File: src/rtl/door_ctrl.sv
`default_nettype none
// ============================================================================
// Module   : door_ctrl
// Purpose  : Elevator car door controller. A four-state door FSM with a
//            modelled door travel time, a hold-open timer, reopen on
//            obstruction, a move-permission output and a sticky safety fault.
// Ports    : clk, rst_n      - clock (rising edge), async active-low reset
//            moving          - car in motion, from the motion controller
//            at_floor        - floor sensors, valid only when one-hot
//            open_req        - door-open button (level)
//            close_req       - door-close button (level)
//            obstruct        - safety edge / light curtain (level)
//            door_state      - CLOSED=00 OPENING=01 OPEN=10 CLOSING=11
//            door_open       - door fully open
//            door_closed     - door fully shut
//            ok_to_move      - motion controller may start the car
//            door_floor      - floor latched when the door last opened
//            fault           - sticky: car moved with the door not shut
// Revision : 1.0 - initial release
// ============================================================================
module door_ctrl #(
  parameter int N_FLOORS      = 3,
  parameter int TRAVEL_CYCLES = 4,
  parameter int OPEN_CYCLES   = 8
) (
  input  logic                clk,
  input  logic                rst_n,
  input  logic                moving,
  input  logic [N_FLOORS-1:0] at_floor,
  input  logic                open_req,
  input  logic                close_req,
  input  logic                obstruct,
  output logic [1:0]          door_state,
  output logic                door_open,
  output logic                door_closed,
  output logic                ok_to_move,
  output logic [N_FLOORS-1:0] door_floor,
  output logic                fault
);

  localparam int POS_W  = $clog2(TRAVEL_CYCLES + 1);
  localparam int HOLD_W = $clog2(OPEN_CYCLES + 1);

  localparam logic [1:0] S_CLOSED  = 2'b00;
  localparam logic [1:0] S_OPENING = 2'b01;
  localparam logic [1:0] S_OPEN    = 2'b10;
  localparam logic [1:0] S_CLOSING = 2'b11;

  localparam logic [POS_W-1:0]    C_POS_FULL  = POS_W'(TRAVEL_CYCLES);
  localparam logic [POS_W-1:0]    C_POS_LAST  = POS_W'(TRAVEL_CYCLES - 1);
  localparam logic [POS_W-1:0]    C_POS_ONE   = POS_W'(1);
  localparam logic [HOLD_W-1:0]   C_HOLD_FULL = HOLD_W'(OPEN_CYCLES);
  localparam logic [HOLD_W-1:0]   C_HOLD_ONE  = HOLD_W'(1);
  localparam logic [N_FLOORS-1:0] C_FLOOR_ONE = N_FLOORS'(1);

  logic [1:0]          r_state;
  logic [POS_W-1:0]    r_pos;
  logic [HOLD_W-1:0]   r_hold;
  logic                r_moving_d;
  logic [N_FLOORS-1:0] r_door_floor;
  logic                r_fault;

  logic [1:0]          w_state_nx;
  logic [POS_W-1:0]    w_pos_nx;
  logic [HOLD_W-1:0]   w_hold_nx;
  logic [N_FLOORS-1:0] w_floor_nx;
  logic                w_fault_nx;
  logic                w_floor_valid;
  logic                w_trigger;
  logic                w_reopen;

  // Exactly one floor sensor active: non-zero and clearing the lowest set
  // bit leaves nothing behind.
  assign w_floor_valid = (at_floor != '0) &&
                         ((at_floor & (at_floor - C_FLOOR_ONE)) == '0);

  // Arrival (falling edge of moving) or the open button, only when stopped
  // at a well-defined floor and not in fault.
  assign w_trigger = (open_req | (r_moving_d & ~moving)) & ~moving &
                     w_floor_valid & ~r_fault;

  assign w_reopen   = obstruct | open_req;
  assign w_fault_nx = r_fault | (moving & (r_state != S_CLOSED));

  // State register
  always_ff @(posedge clk or negedge rst_n) begin
    if (!rst_n) begin
      r_state      <= S_CLOSED;
      r_pos        <= '0;
      r_hold       <= '0;
      r_moving_d   <= 1'b0;
      r_door_floor <= '0;
      r_fault      <= 1'b0;
    end else begin
      r_state      <= w_state_nx;
      r_pos        <= w_pos_nx;
      r_hold       <= w_hold_nx;
      r_moving_d   <= moving;
      r_door_floor <= w_floor_nx;
      r_fault      <= w_fault_nx;
    end
  end

  // Next-state logic; everything freezes once a fault is latched.
  always_comb begin
    w_state_nx = r_state;
    w_pos_nx   = r_pos;
    w_hold_nx  = r_hold;
    w_floor_nx = r_door_floor;
    if (!r_fault) begin
      case (r_state)
        S_CLOSED: begin
          if (w_trigger) begin
            w_state_nx = S_OPENING;
            w_floor_nx = at_floor;
          end
        end
        S_OPENING: begin
          // A reopen right at the start of CLOSING can arrive here with the
          // door already fully open; saturate and finish on this edge.
          if (r_pos >= C_POS_LAST) begin
            w_pos_nx   = C_POS_FULL;
            w_state_nx = S_OPEN;
            w_hold_nx  = C_HOLD_FULL;
          end else begin
            w_pos_nx = r_pos + C_POS_ONE;
          end
        end
        S_OPEN: begin
          if (w_reopen) begin
            w_hold_nx = C_HOLD_FULL;
          end else if (close_req || (r_hold == '0)) begin
            w_state_nx = S_CLOSING;
          end else begin
            w_hold_nx = r_hold - C_HOLD_ONE;
          end
        end
        S_CLOSING: begin
          // Reopen keeps pos, so the return stroke is only as long as the
          // distance already closed.
          if (w_reopen) begin
            w_state_nx = S_OPENING;
          end else if (r_pos <= C_POS_ONE) begin
            w_pos_nx   = '0;
            w_state_nx = S_CLOSED;
          end else begin
            w_pos_nx = r_pos - C_POS_ONE;
          end
        end
        default: begin
          w_state_nx = S_CLOSED;
        end
      endcase
    end
  end

  // Output decode
  always_comb begin
    door_state  = r_state;
    door_open   = (r_state == S_OPEN);
    door_closed = (r_state == S_CLOSED);
    ok_to_move  = (r_state == S_CLOSED) & ~open_req & ~r_fault;
    door_floor  = r_door_floor;
    fault       = r_fault;
  end

endmodule
`default_nettype wire
File: config.mk
export PLATFORM = ihp-sg13g2
export DESIGN_NAME = door_ctrl
export DESIGN_NICKNAME = d
export VERILOG_FILES = /design/src/rtl/door_ctrl.sv
export SDC_FILE = /design/constraint.sdc
export NUM_CORES = 1
export LEC_CHECK = 0
export BUFFER_PORTS_ARGS = -buffer_cell sg13g2_buf_2
export CORE_AREA = 20 20 83 86
export DETAILED_ROUTE_END_ITERATION = 16
export DIE_AREA = 0 0 103 106
export GPL_TIMING_DRIVEN = 0
export PLACE_DENSITY = 0.69
export SLEW_MARGIN = 30
export SYNTH_ARGS = -nofsm -noshare
export SYNTH_HDL_FRONTEND = slang
export SYNTH_SLANG_ARGS = --single-unit
File: constraint.sdc
create_clock -name clk -period 1.35 [get_ports clk]
set_input_delay 0.27 -clock clk [delete_from_list [all_inputs] [get_ports clk]]
set_output_delay 0.27 -clock clk [all_outputs]
set_load 0.05 [all_outputs]
==> results.cfg, run 1 <==
[route]
drc = 0
via_count = 741
avgRoutedWirePerCell_microns = 22.8
route.antenna.remaining_nets = 0
drt_first_pass_iters = 4
drt-total-wl_microns = 2760
routed_via_density = 6.12
drtIter0Drc = 43

[place]
detailedPlacementHpwl_microns = 2250
placement.cell_area_sq_mm = 0.00170
gp_routability_congestion = 0.459
total_of_buffers_placed_on_input_and_output_ports = 17
placed_instances = 117

[timing]
slew_viol_final = 0
tightestPinTransition_ns = 0.237
final-hold-violation-count = 0
finalClockSkew_ns = 0.00182
fmax_achieved_ghz = 0.793
layout_min_cycle_time_ns = 1.26
final.period_utilization_pct = 93.4
headroom_to_the_max_slew_limit_pct = 90.5
drv_fanout = 0
finalSetupViolations = 0

[hold_path]
hp-start = moving
worstHoldPathType = in2reg
worstHoldEndpoint = r_moving_d
timing.hold.worst_path_depth = 1

[clock_tree]
tritoncts.num_buffers = 3
tritoncts_num_sinks = 14
clkLatencyLatePin_ns = 0.17
htree_levels = 1
cts.clk_slew.worst_paths_ns = 0.08
cts-root-buf = sg13g2_buf_2
tritoncts = built
max_clock_buf_depth = 2

[critical_path]
crit_arrival_ns = 0.99
worst-path-max-fanout = 8
worst-endpoint-required_ns = 1.08
worstSetupStartpointType = register
timing_worst_setup_path_type = reg2out
reg2reg_to = r_hold[1]
timing.reg2reg.worst_path_depth = 8
worst_setup_path_end_kind = output pin
r2r_setup_slack_ns = 0.12
r2r-start = door_state[0]

[pwr]
power.sequential.fraction_pct = 70.6
power.share.combinational_pct = 14.1
leakagePower_nw = 134
peakVddDrop_v = 0.00340
clock_power_share_pct = 15.3
p_int_w = 0.000649
net-switching-power_w = 0.000166
p_sw_share_pct = 20.4
powerDensity_mw_per_mm2 = 466

[finish]
net_count_of_the_finished_layout = 132
nFillCells = 234
ant_diodes = 0
leading_cell_types_in_the_layout_fill_and_taps_excluded = sg13g2_buf_2, sg13g2_dfrbpq_1, sg13g2_o21ai_1
area_growth_pct = 16.7
postLayoutCellArea_sq_mm = 0.00175
drive_gt1_share_pct = 25.6
stdcell_count = 121
most_common_library_cell_in_the_layout_ignoring_fill_and_taps = sg13g2_buf_2

[synth]
synth_cell_types = 27
netlist_area_sq_mm = 0.00150
synth.ff_latch_count = 14
postSynthNetCount = 104
register_area_share_after_synthesis_pct = 45.8
yosysWarningCount = 1
number_of_standard_cells_after_synthesis = 95
synthesis.area_per_instance_sq_um = 15.8

[floorplan]
row_count = 16
start_util_pct = 39.7
fp.dieArea_sq_mm = 0.0109
ioPinCount = 18
well_tap_count = 0
die_w_microns = 103
floorplan.core_area_sq_mm = 0.00377
die-height_microns = 106

[grt]
gr-usage-all-layers_pct = 3.81
largest_net_degree_at_the_start_of_global_routing = 9
antenna_found_initial = 0
grt_pass1_wl_microns = 4590
grt_pass1_vias = 768
overflow = 0

[job]
drv.max_cap_violation_count = 0

[run_status]
outcome = finished, final reports clean
layer usage:
| layer | GRT usage, % | vias to the layer above | wire (microns) |
|---|---|---|---|
| Metal4 | 0 | 0 | 71 |
| Metal3 | 5.04 | 17 | 1090 |
| Metal5 | 0 | - | 0 |
| Metal2 | 11.1 | 323 | 1600 |
| Metal1 | - | 401 | - |
cells in the mapped netlist:
cell type / n / area, sq um
sg13g2_dfrbpq_1: 14 / 686
sg13g2_nor2_1: 10 / 72.6
sg13g2_o21ai_1: 10 / 90.7
sg13g2_a21oi_1: 8 / 72.6
sg13g2_nand2_1: 8 / 58.1
sg13g2_nor3_1: 6 / 54.4
sg13g2_mux2_1: 5 / 90.7
sg13g2_nand2b_1: 4 / 36.3
sg13g2_a21o_1: 3 / 38.1
sg13g2_inv_1: 3 / 16.3
sg13g2_nand3_1: 3 / 27.2
sg13g2_nor2b_1: 3 / 27.2
sg13g2_nor4_1: 3 / 32.7
sg13g2_and2_1: 2 / 18.1
sg13g2_a21oi_2: 1 / 14.5
sg13g2_a221oi_1: 1 / 14.5
sg13g2_a22oi_1: 1 / 10.8
sg13g2_buf_2: 1 / 9.07
sg13g2_buf_8: 1 / 23.6
sg13g2_inv_2: 1 / 7.26
sg13g2_nand2b_2: 1 / 14.5
sg13g2_nand4_1: 1 / 10.9
sg13g2_nor4_2: 1 / 21.8
sg13g2_or2_1: 1 / 9.07
sg13g2_or3_1: 1 / 12.7
sg13g2_or4_1: 1 / 14.5
sg13g2_xnor2_1: 1 / 14.5
power groups by stage:
stage	Clock [W]	Combinational, W	Sequential [W]
after floorplan	0	0.0000631	0.000595
after global placement	0	0.000105	0.000585
after detailed placement	0	0.000112	0.000587
after CTS	0.000126	0.000112	0.000575
after global routing	0.000140	0.000129	0.000576
final	0.000125	0.000115	0.000575
metrics by stage:
| step | setup TNS, ns | hold slack, ns | utilization (%) | worst slack [ns] | total power [W] |
|---|---|---|---|---|---|
| after floorplan | 0 | 0.282 | - | 0.135 | 0.000658 |
| after global placement | 0 | 0.301 | 44.2 | 0.213 | 0.000690 |
| after detailed placement | 0 | 0.305 | 45.1 | 0.0663 | 0.000698 |
| after CTS | 0 | 0.181 | 45.9 | 0.0443 | 0.000814 |
| after global routing | -0.0122 | 0.168 | 46.3 | -0.0122 | 0.000845 |
| final | 0 | 0.186 | 46.3 | 0.0891 | 0.000815 |
flip-flops by register name, summed over array words and instances, names as in the netlist:
name        flops
r_hold          4
door_floor      3
r_pos           3
door_state      2
fault           1
r_moving_d      1
kinds of logic (layout without fill, tap and decap cells):
kind of cell | Yosys count | count (layout) | share of synthesized area (%)
AND/OR/NAND/NOR | 45 | 45 | 27.4
buffers and inverters | 6 | 32 | 3.75
AO/OA/AOI/OAI | 24 | 24 | 16.1
flip-flops | 14 | 14 | 45.8
multiplexers | 5 | 5 | 6.05
XOR/XNOR | 1 | 1 | 0.969
worst max path at each step:
stage | start | to | slack (ns) | cells past startpoint
3_3_place_gp | open_req | r_hold[2] | 0.21 | 6
6_report | door_state[1] | ok_to_move | 0.09 | 4
4_1_cts | door_state[0] | r_hold[1] | 0.04 | 7
3_5_place_dp | door_state[0] | r_hold[1] | 0.07 | 7
2_1_floorplan | door_state[0] | r_hold[2] | 0.14 | 6
5_1_grt | door_state[0] | r_hold[1] | -0.01 | 8
layout make-up:
type | count | area (sq um) | area share (%)
Multi-Input combinational cell | 75 | 780 | 44.6
Timing Repair Buffer | 23 | 200 | 11.4
Clock buffer | 3 | 27.2 | 1.56
Inverter | 4 | 23.6 | 1.35
Buffer | 2 | 32.7 | 1.87
Sequential cell | 14 | 686 | 39.2
critical path: stages, from the launching register on:
cell             delay, ns
sg13g2_dfrbpq_1       0.22
sg13g2_buf_2          0.09
sg13g2_buf_1          0.17
sg13g2_nor4_2         0.16
sg13g2_buf_2          0.18
what timing repair did:
action                     in CTS  in global routing
hold buffers                    0                  0
setup endpoints to repair       0                  5
gates resized for setup         0                  2
setup buffers                   0                  1
Power figures use the tool's default switching activity.
==> run 2, diff against run 1 <==
--- a/config.mk
+++ b/config.mk
@@ -10,7 +10,6 @@
 export DETAILED_ROUTE_END_ITERATION = 16
 export DIE_AREA = 0 0 103 106
 export GPL_TIMING_DRIVEN = 0
-export PLACE_DENSITY = 0.69
 export SLEW_MARGIN = 30
 export SYNTH_ARGS = -nofsm -noshare
 export SYNTH_HDL_FRONTEND = slang
==> results.cfg, run 2 (synthesis gave the netlist of run 1 again) <==
[run_status]
outcome = finished, final reports clean

[timing]
final-hold-violation-count = 0
final.setup.worst_slack_ns = 0.114
finalSetupViolations = 0
drv_fanout = 0
fmax_achieved_ghz = 0.809
final.period_utilization_pct = 91.6
setup_tns_ns = 0
slew_viol_final = 0
finalHoldWorstSlack_ns = 0.180
layout_min_cycle_time_ns = 1.24
headroom_to_the_max_slew_limit_pct = 91.0
finalClockSkew_ns = 0.00288
rsz0062_at_grt = false
tightestPinTransition_ns = 0.225

[grt]
grt_pass1_wl_microns = 4550
gr-usage-all-layers_pct = 3.82
antenna_found_initial = 0
largest_net_degree_at_the_start_of_global_routing = 9
grt_pass1_vias = 749
overflow = 0

[route]
routed_via_density = 6.04
avgRoutedWirePerCell_microns = 22.5
drtIter0Drc = 42
route.antenna.remaining_nets = 0
drt_first_pass_iters = 4
metal2_length_microns = 1610
wl_metal4_microns = 21
dr_wl_metal3_microns = 1090
via_count = 731
drt-total-wl_microns = 2720
top_signal_layer_used = Metal4
drc = 0

[clock_tree]
tritoncts.num_buffers = 3
cts.clk_slew.worst_paths_ns = 0.08
cts-hold-fix-buffers = 0
clkLatencyLatePin_ns = 0.18
tritoncts = built
cts-root-buf = sg13g2_buf_2
htree_levels = 1
max_clock_buf_depth = 2
tritoncts_num_sinks = 14

[finish]
net_count_of_the_finished_layout = 132
leading_cell_types_in_the_layout_fill_and_taps_excluded = sg13g2_buf_2, sg13g2_dfrbpq_1, sg13g2_o21ai_1
flip_flop_count_of_the_largest_register_after_layout = 4
area_growth_pct = 17.2
register_with_the_most_flip_flops = r_hold
nFillCells = 231
ant_diodes = 0
drive_gt1_share_pct = 26.4
postLayoutCellArea_sq_mm = 0.00176
most_common_library_cell_in_the_layout_ignoring_fill_and_taps = sg13g2_buf_2
finish.utilization_pct = 46.5

[hold_path]
timing.hold.worst_path_depth = 1
worstHoldEndpoint = r_moving_d
worstHoldPathType = in2reg
hp-start = moving

[place]
detailedPlace.worstSlack_ns = 0.0961
total_of_buffers_placed_on_input_and_output_ports = 17
gp_routability_congestion = 0.462
placement.cell_area_sq_mm = 0.00170
detailedPlacementHpwl_microns = 2180

[pwr]
p_int_w = 0.000650
powerDensity_mw_per_mm2 = 466
power.share.combinational_pct = 13.8
clock_power_share_pct = 16.0
p_sw_share_pct = 20.7
power.sequential.fraction_pct = 70.2
peakVddDrop_v = 0.00240
net-switching-power_w = 0.000169
leakagePower_nw = 134

[job]
drv.max_cap_violation_count = 0

[floorplan]
row_count = 16
die_w_microns = 103
ioPinCount = 18
start_util_pct = 39.7
die-height_microns = 106
well_tap_count = 0
fp.dieArea_sq_mm = 0.0109
floorplan.core_area_sq_mm = 0.00377

[critical_path]
timing.reg2reg.worst_path_depth = 8
worstSetupStartpointType = register
worst-endpoint-required_ns = 1.08
crit_arrival_ns = 0.97
cp-startpoint = door_state[0]
worst-path-max-fanout = 8
r2r-start = door_state[0]
worst_setup_path_end_kind = output pin
r2r_setup_slack_ns = 0.13
reg2reg_to = r_hold[1]
timing_worst_setup_path_type = reg2out
-- run 2: cell types whose count changed in the layout (fill, tap and decap cells not counted) --
cell / change
sg13g2_buf_1: -1
sg13g2_buf_4: +1
-- run 2: stage by stage --
step	total power (W)	cells
after detailed placement	0.000697	117
after global placement	0.000691	112
after global routing	0.000858	121
final	0.000819	121
after floorplan	0.000658	95
after CTS	0.000821	120
-- run 2: power groups by stage --
stage,combinational [W],sequential [W],clock [W]
floorplan,0.0000631,0.000595,0
global placement,0.000105,0.000586,0
detailed placement,0.000110,0.000586,0
CTS,0.000111,0.000574,0.000137
global route,0.000126,0.000575,0.000157
finish,0.000113,0.000574,0.000131
-- run 2: critical path, cell delays in order, from the launching register on --
cell and delay, ns:
sg13g2_dfrbpq_1 0.22, sg13g2_buf_8 0.09, sg13g2_buf_1 0.15, sg13g2_nor4_2 0.16, sg13g2_buf_4 0.16
-- run 2: what timing repair did --
action                                  4_1_cts  5_1_grt
endpoints found under the setup margin        0        4
gates resized for setup                       0        4
setup buffers                                 0        1
-- run 2: area by class of cell --
type | instances | area (sq um) | area share (%)
multi-input cells | 75 | 780 | 44.4
flip-flops and latches | 14 | 686 | 39.0
repair buffers | 23 | 207 | 11.8
plain buffers | 2 | 32.7 | 1.86
clock buffers | 3 | 27.2 | 1.55
inverters | 4 | 23.6 | 1.34
-- run 2: metal layers --
metal / GRT usage, % / up-vias
Metal3: 5.00 / 7
Metal2: 11.3 / 324
Metal1: - / 400
Metal5: 0 / -
Metal4: 0 / 0
-- run 2: how the worst max path moves through the flow --
stage and to:
2_1_floorplan r_hold[2], 3_3_place_gp r_hold[1], 3_5_place_dp r_hold[1], 4_1_cts r_hold[1], 5_1_grt ok_to_move, 6_report ok_to_move
==> run 3, diff against run 2 <==
--- a/config.mk
+++ b/config.mk
@@ -6,10 +6,13 @@
 export NUM_CORES = 1
 export LEC_CHECK = 0
 export BUFFER_PORTS_ARGS = -buffer_cell sg13g2_buf_2
+export CELL_PAD_IN_SITES_DETAIL_PLACEMENT = 1
+export CELL_PAD_IN_SITES_GLOBAL_PLACEMENT = 1
 export CORE_AREA = 20 20 83 86
 export DETAILED_ROUTE_END_ITERATION = 16
 export DIE_AREA = 0 0 103 106
 export GPL_TIMING_DRIVEN = 0
+export PLACE_DENSITY_LB_ADDON = 0.1
 export SLEW_MARGIN = 30
 export SYNTH_ARGS = -nofsm -noshare
 export SYNTH_HDL_FRONTEND = slang
==> results.cfg, run 3 (synthesis gave the netlist of run 1 again) <==
[finish]
area_growth_pct = 16.1
nFillCells = 265
postLayoutCellArea_sq_mm = 0.00174
ant_diodes = 0
finish.utilization_pct = 46.1
drive_gt1_share_pct = 24.0
net_count_of_the_finished_layout = 132
leading_cell_types_in_the_layout_fill_and_taps_excluded = sg13g2_buf_2, sg13g2_dfrbpq_1, sg13g2_o21ai_1
most_common_library_cell_in_the_layout_ignoring_fill_and_taps = sg13g2_buf_2
register_with_the_most_flip_flops = r_hold
flip_flop_count_of_the_largest_register_after_layout = 4

[grt]
largest_net_degree_at_the_start_of_global_routing = 9
overflow = 0
antenna_found_initial = 0
grt_pass1_wl_microns = 4820
grt_pass1_vias = 797
gr-usage-all-layers_pct = 4.01

[timing]
drv_fanout = 0
finalHoldWorstSlack_ns = 0.186
final-hold-violation-count = 0
setup_tns_ns = 0
final.period_utilization_pct = 93.1
fmax_achieved_ghz = 0.796
slew_viol_final = 0
tightestPinTransition_ns = 0.240
layout_min_cycle_time_ns = 1.26
finalSetupViolations = 0
headroom_to_the_max_slew_limit_pct = 90.4
finalClockSkew_ns = 0.00175

[pwr]
powerDensity_mw_per_mm2 = 469
leakagePower_nw = 125
peakVddDrop_v = 0.00289
total_power_w = 0.000817

[place]
total_of_buffers_placed_on_input_and_output_ports = 17
placement.cell_area_sq_mm = 0.00170
gp_routability_congestion = 0.483
detailedPlacementHpwl_microns = 2430

[route]
via_count = 742
avgRoutedWirePerCell_microns = 24.9
top_signal_layer_used = Metal4
drtIter0Drc = 36
drt-total-wl_microns = 3020
drt_first_pass_iters = 4
routed_via_density = 6.13
drc = 0
metal2_length_microns = 1690
route.antenna.remaining_nets = 0
dr_wl_metal3_microns = 1310
wl_metal4_microns = 14

[clock_tree]
htree_levels = 1
tritoncts = built
tritoncts.num_buffers = 3
max_clock_buf_depth = 2
tritoncts_num_sinks = 14
cells_resized_by_post_cts_repair = 0
clkLatencyLatePin_ns = 0.17
cts.clk_slew.worst_paths_ns = 0.08
cts-root-buf = sg13g2_buf_2

[floorplan]
well_tap_count = 0
row_count = 16
die_w_microns = 103
fp.dieArea_sq_mm = 0.0109
ioPinCount = 18
start_util_pct = 39.7
floorplan.core_area_sq_mm = 0.00377
die-height_microns = 106

[run_status]
outcome = finished, final reports clean

[critical_path]
crit_arrival_ns = 0.99
worst-path-max-fanout = 8
worstSetupStartpointType = register
timing_worst_setup_path_type = reg2out
worst_setup_path_end_kind = output pin
worst-endpoint-required_ns = 1.08

[hold_path]
worstHoldPathType = in2reg

[job]
drv.max_cap_violation_count = 0
-- run 3: changes by cell type in the layout (fill, tap and decap cells not counted) --
cell	change
sg13g2_a21oi_2	-1
sg13g2_nand2_1	+1
sg13g2_a21oi_1	+1
sg13g2_buf_1	+1
sg13g2_nand2_2	-1
sg13g2_buf_4	-1
-- run 3: per-layer routing --
metal	GRT usage [%]	vias up
Metal1	-	400
Metal3	6.25	2
Metal5	0	-
Metal2	10.4	340
Metal4	0	0
-- run 3: worst paths after layout --
kind / endpoint / slack [ns] / depth (start not counted) / start
worst max-delay path: ok_to_move / 0.09 / 4 / door_state[1]
worst min-delay path: r_moving_d / 0.19 / 1 / moving
worst max register to register: r_hold[2] / 0.11 / 8 / door_state[0]
worst min register to register: r_hold[3] / 0.33 / 2 / r_hold[3]
max in group asynchronous: r_hold[1] / 0.58 / 3 / rst_n
min in group asynchronous: r_pos[0] / 0.47 / 2 / rst_n
-- run 3: layout make-up --
cell class	instances	area (sq um)	area share [%]
Multi-Input combinational cell	75	771	44.3
Sequential cell	14	686	39.4
Timing Repair Buffer	23	200	11.5
Buffer	2	32.7	1.88
Clock buffer	3	27.2	1.56
Inverter	4	23.6	1.36
-- run 3: through the flow --
stage | setup slack [ns] | std cells
after floorplan | 0.135 | 95
after global placement | 0.167 | 112
after detailed placement | 0.0310 | 117
after CTS | 0.0158 | 120
after global routing | -0.0211 | 121
final | 0.0933 | 121
-- run 3: what timing repair did --
item / 4_1_cts / 5_1_grt
setup buffers: 0 / 1
hold buffers: 0 / 0
setup endpoints to repair: 0 / 4
-- run 3: power breakdown --
group | switching (W) | internal (W)
combinational | 0.0000734 | 0.0000420
clock | 0.0000817 | 0.0000449
sequential | 0.0000135 | 0.000561
total | 0.000169 | 0.000648
-- run 3: critical path, stage by stage, from the launching register on --
cell and delay, ns:
sg13g2_dfrbpq_1 0.22, sg13g2_buf_2 0.10, sg13g2_buf_1 0.16, sg13g2_nor4_2 0.16, sg13g2_buf_2 0.17
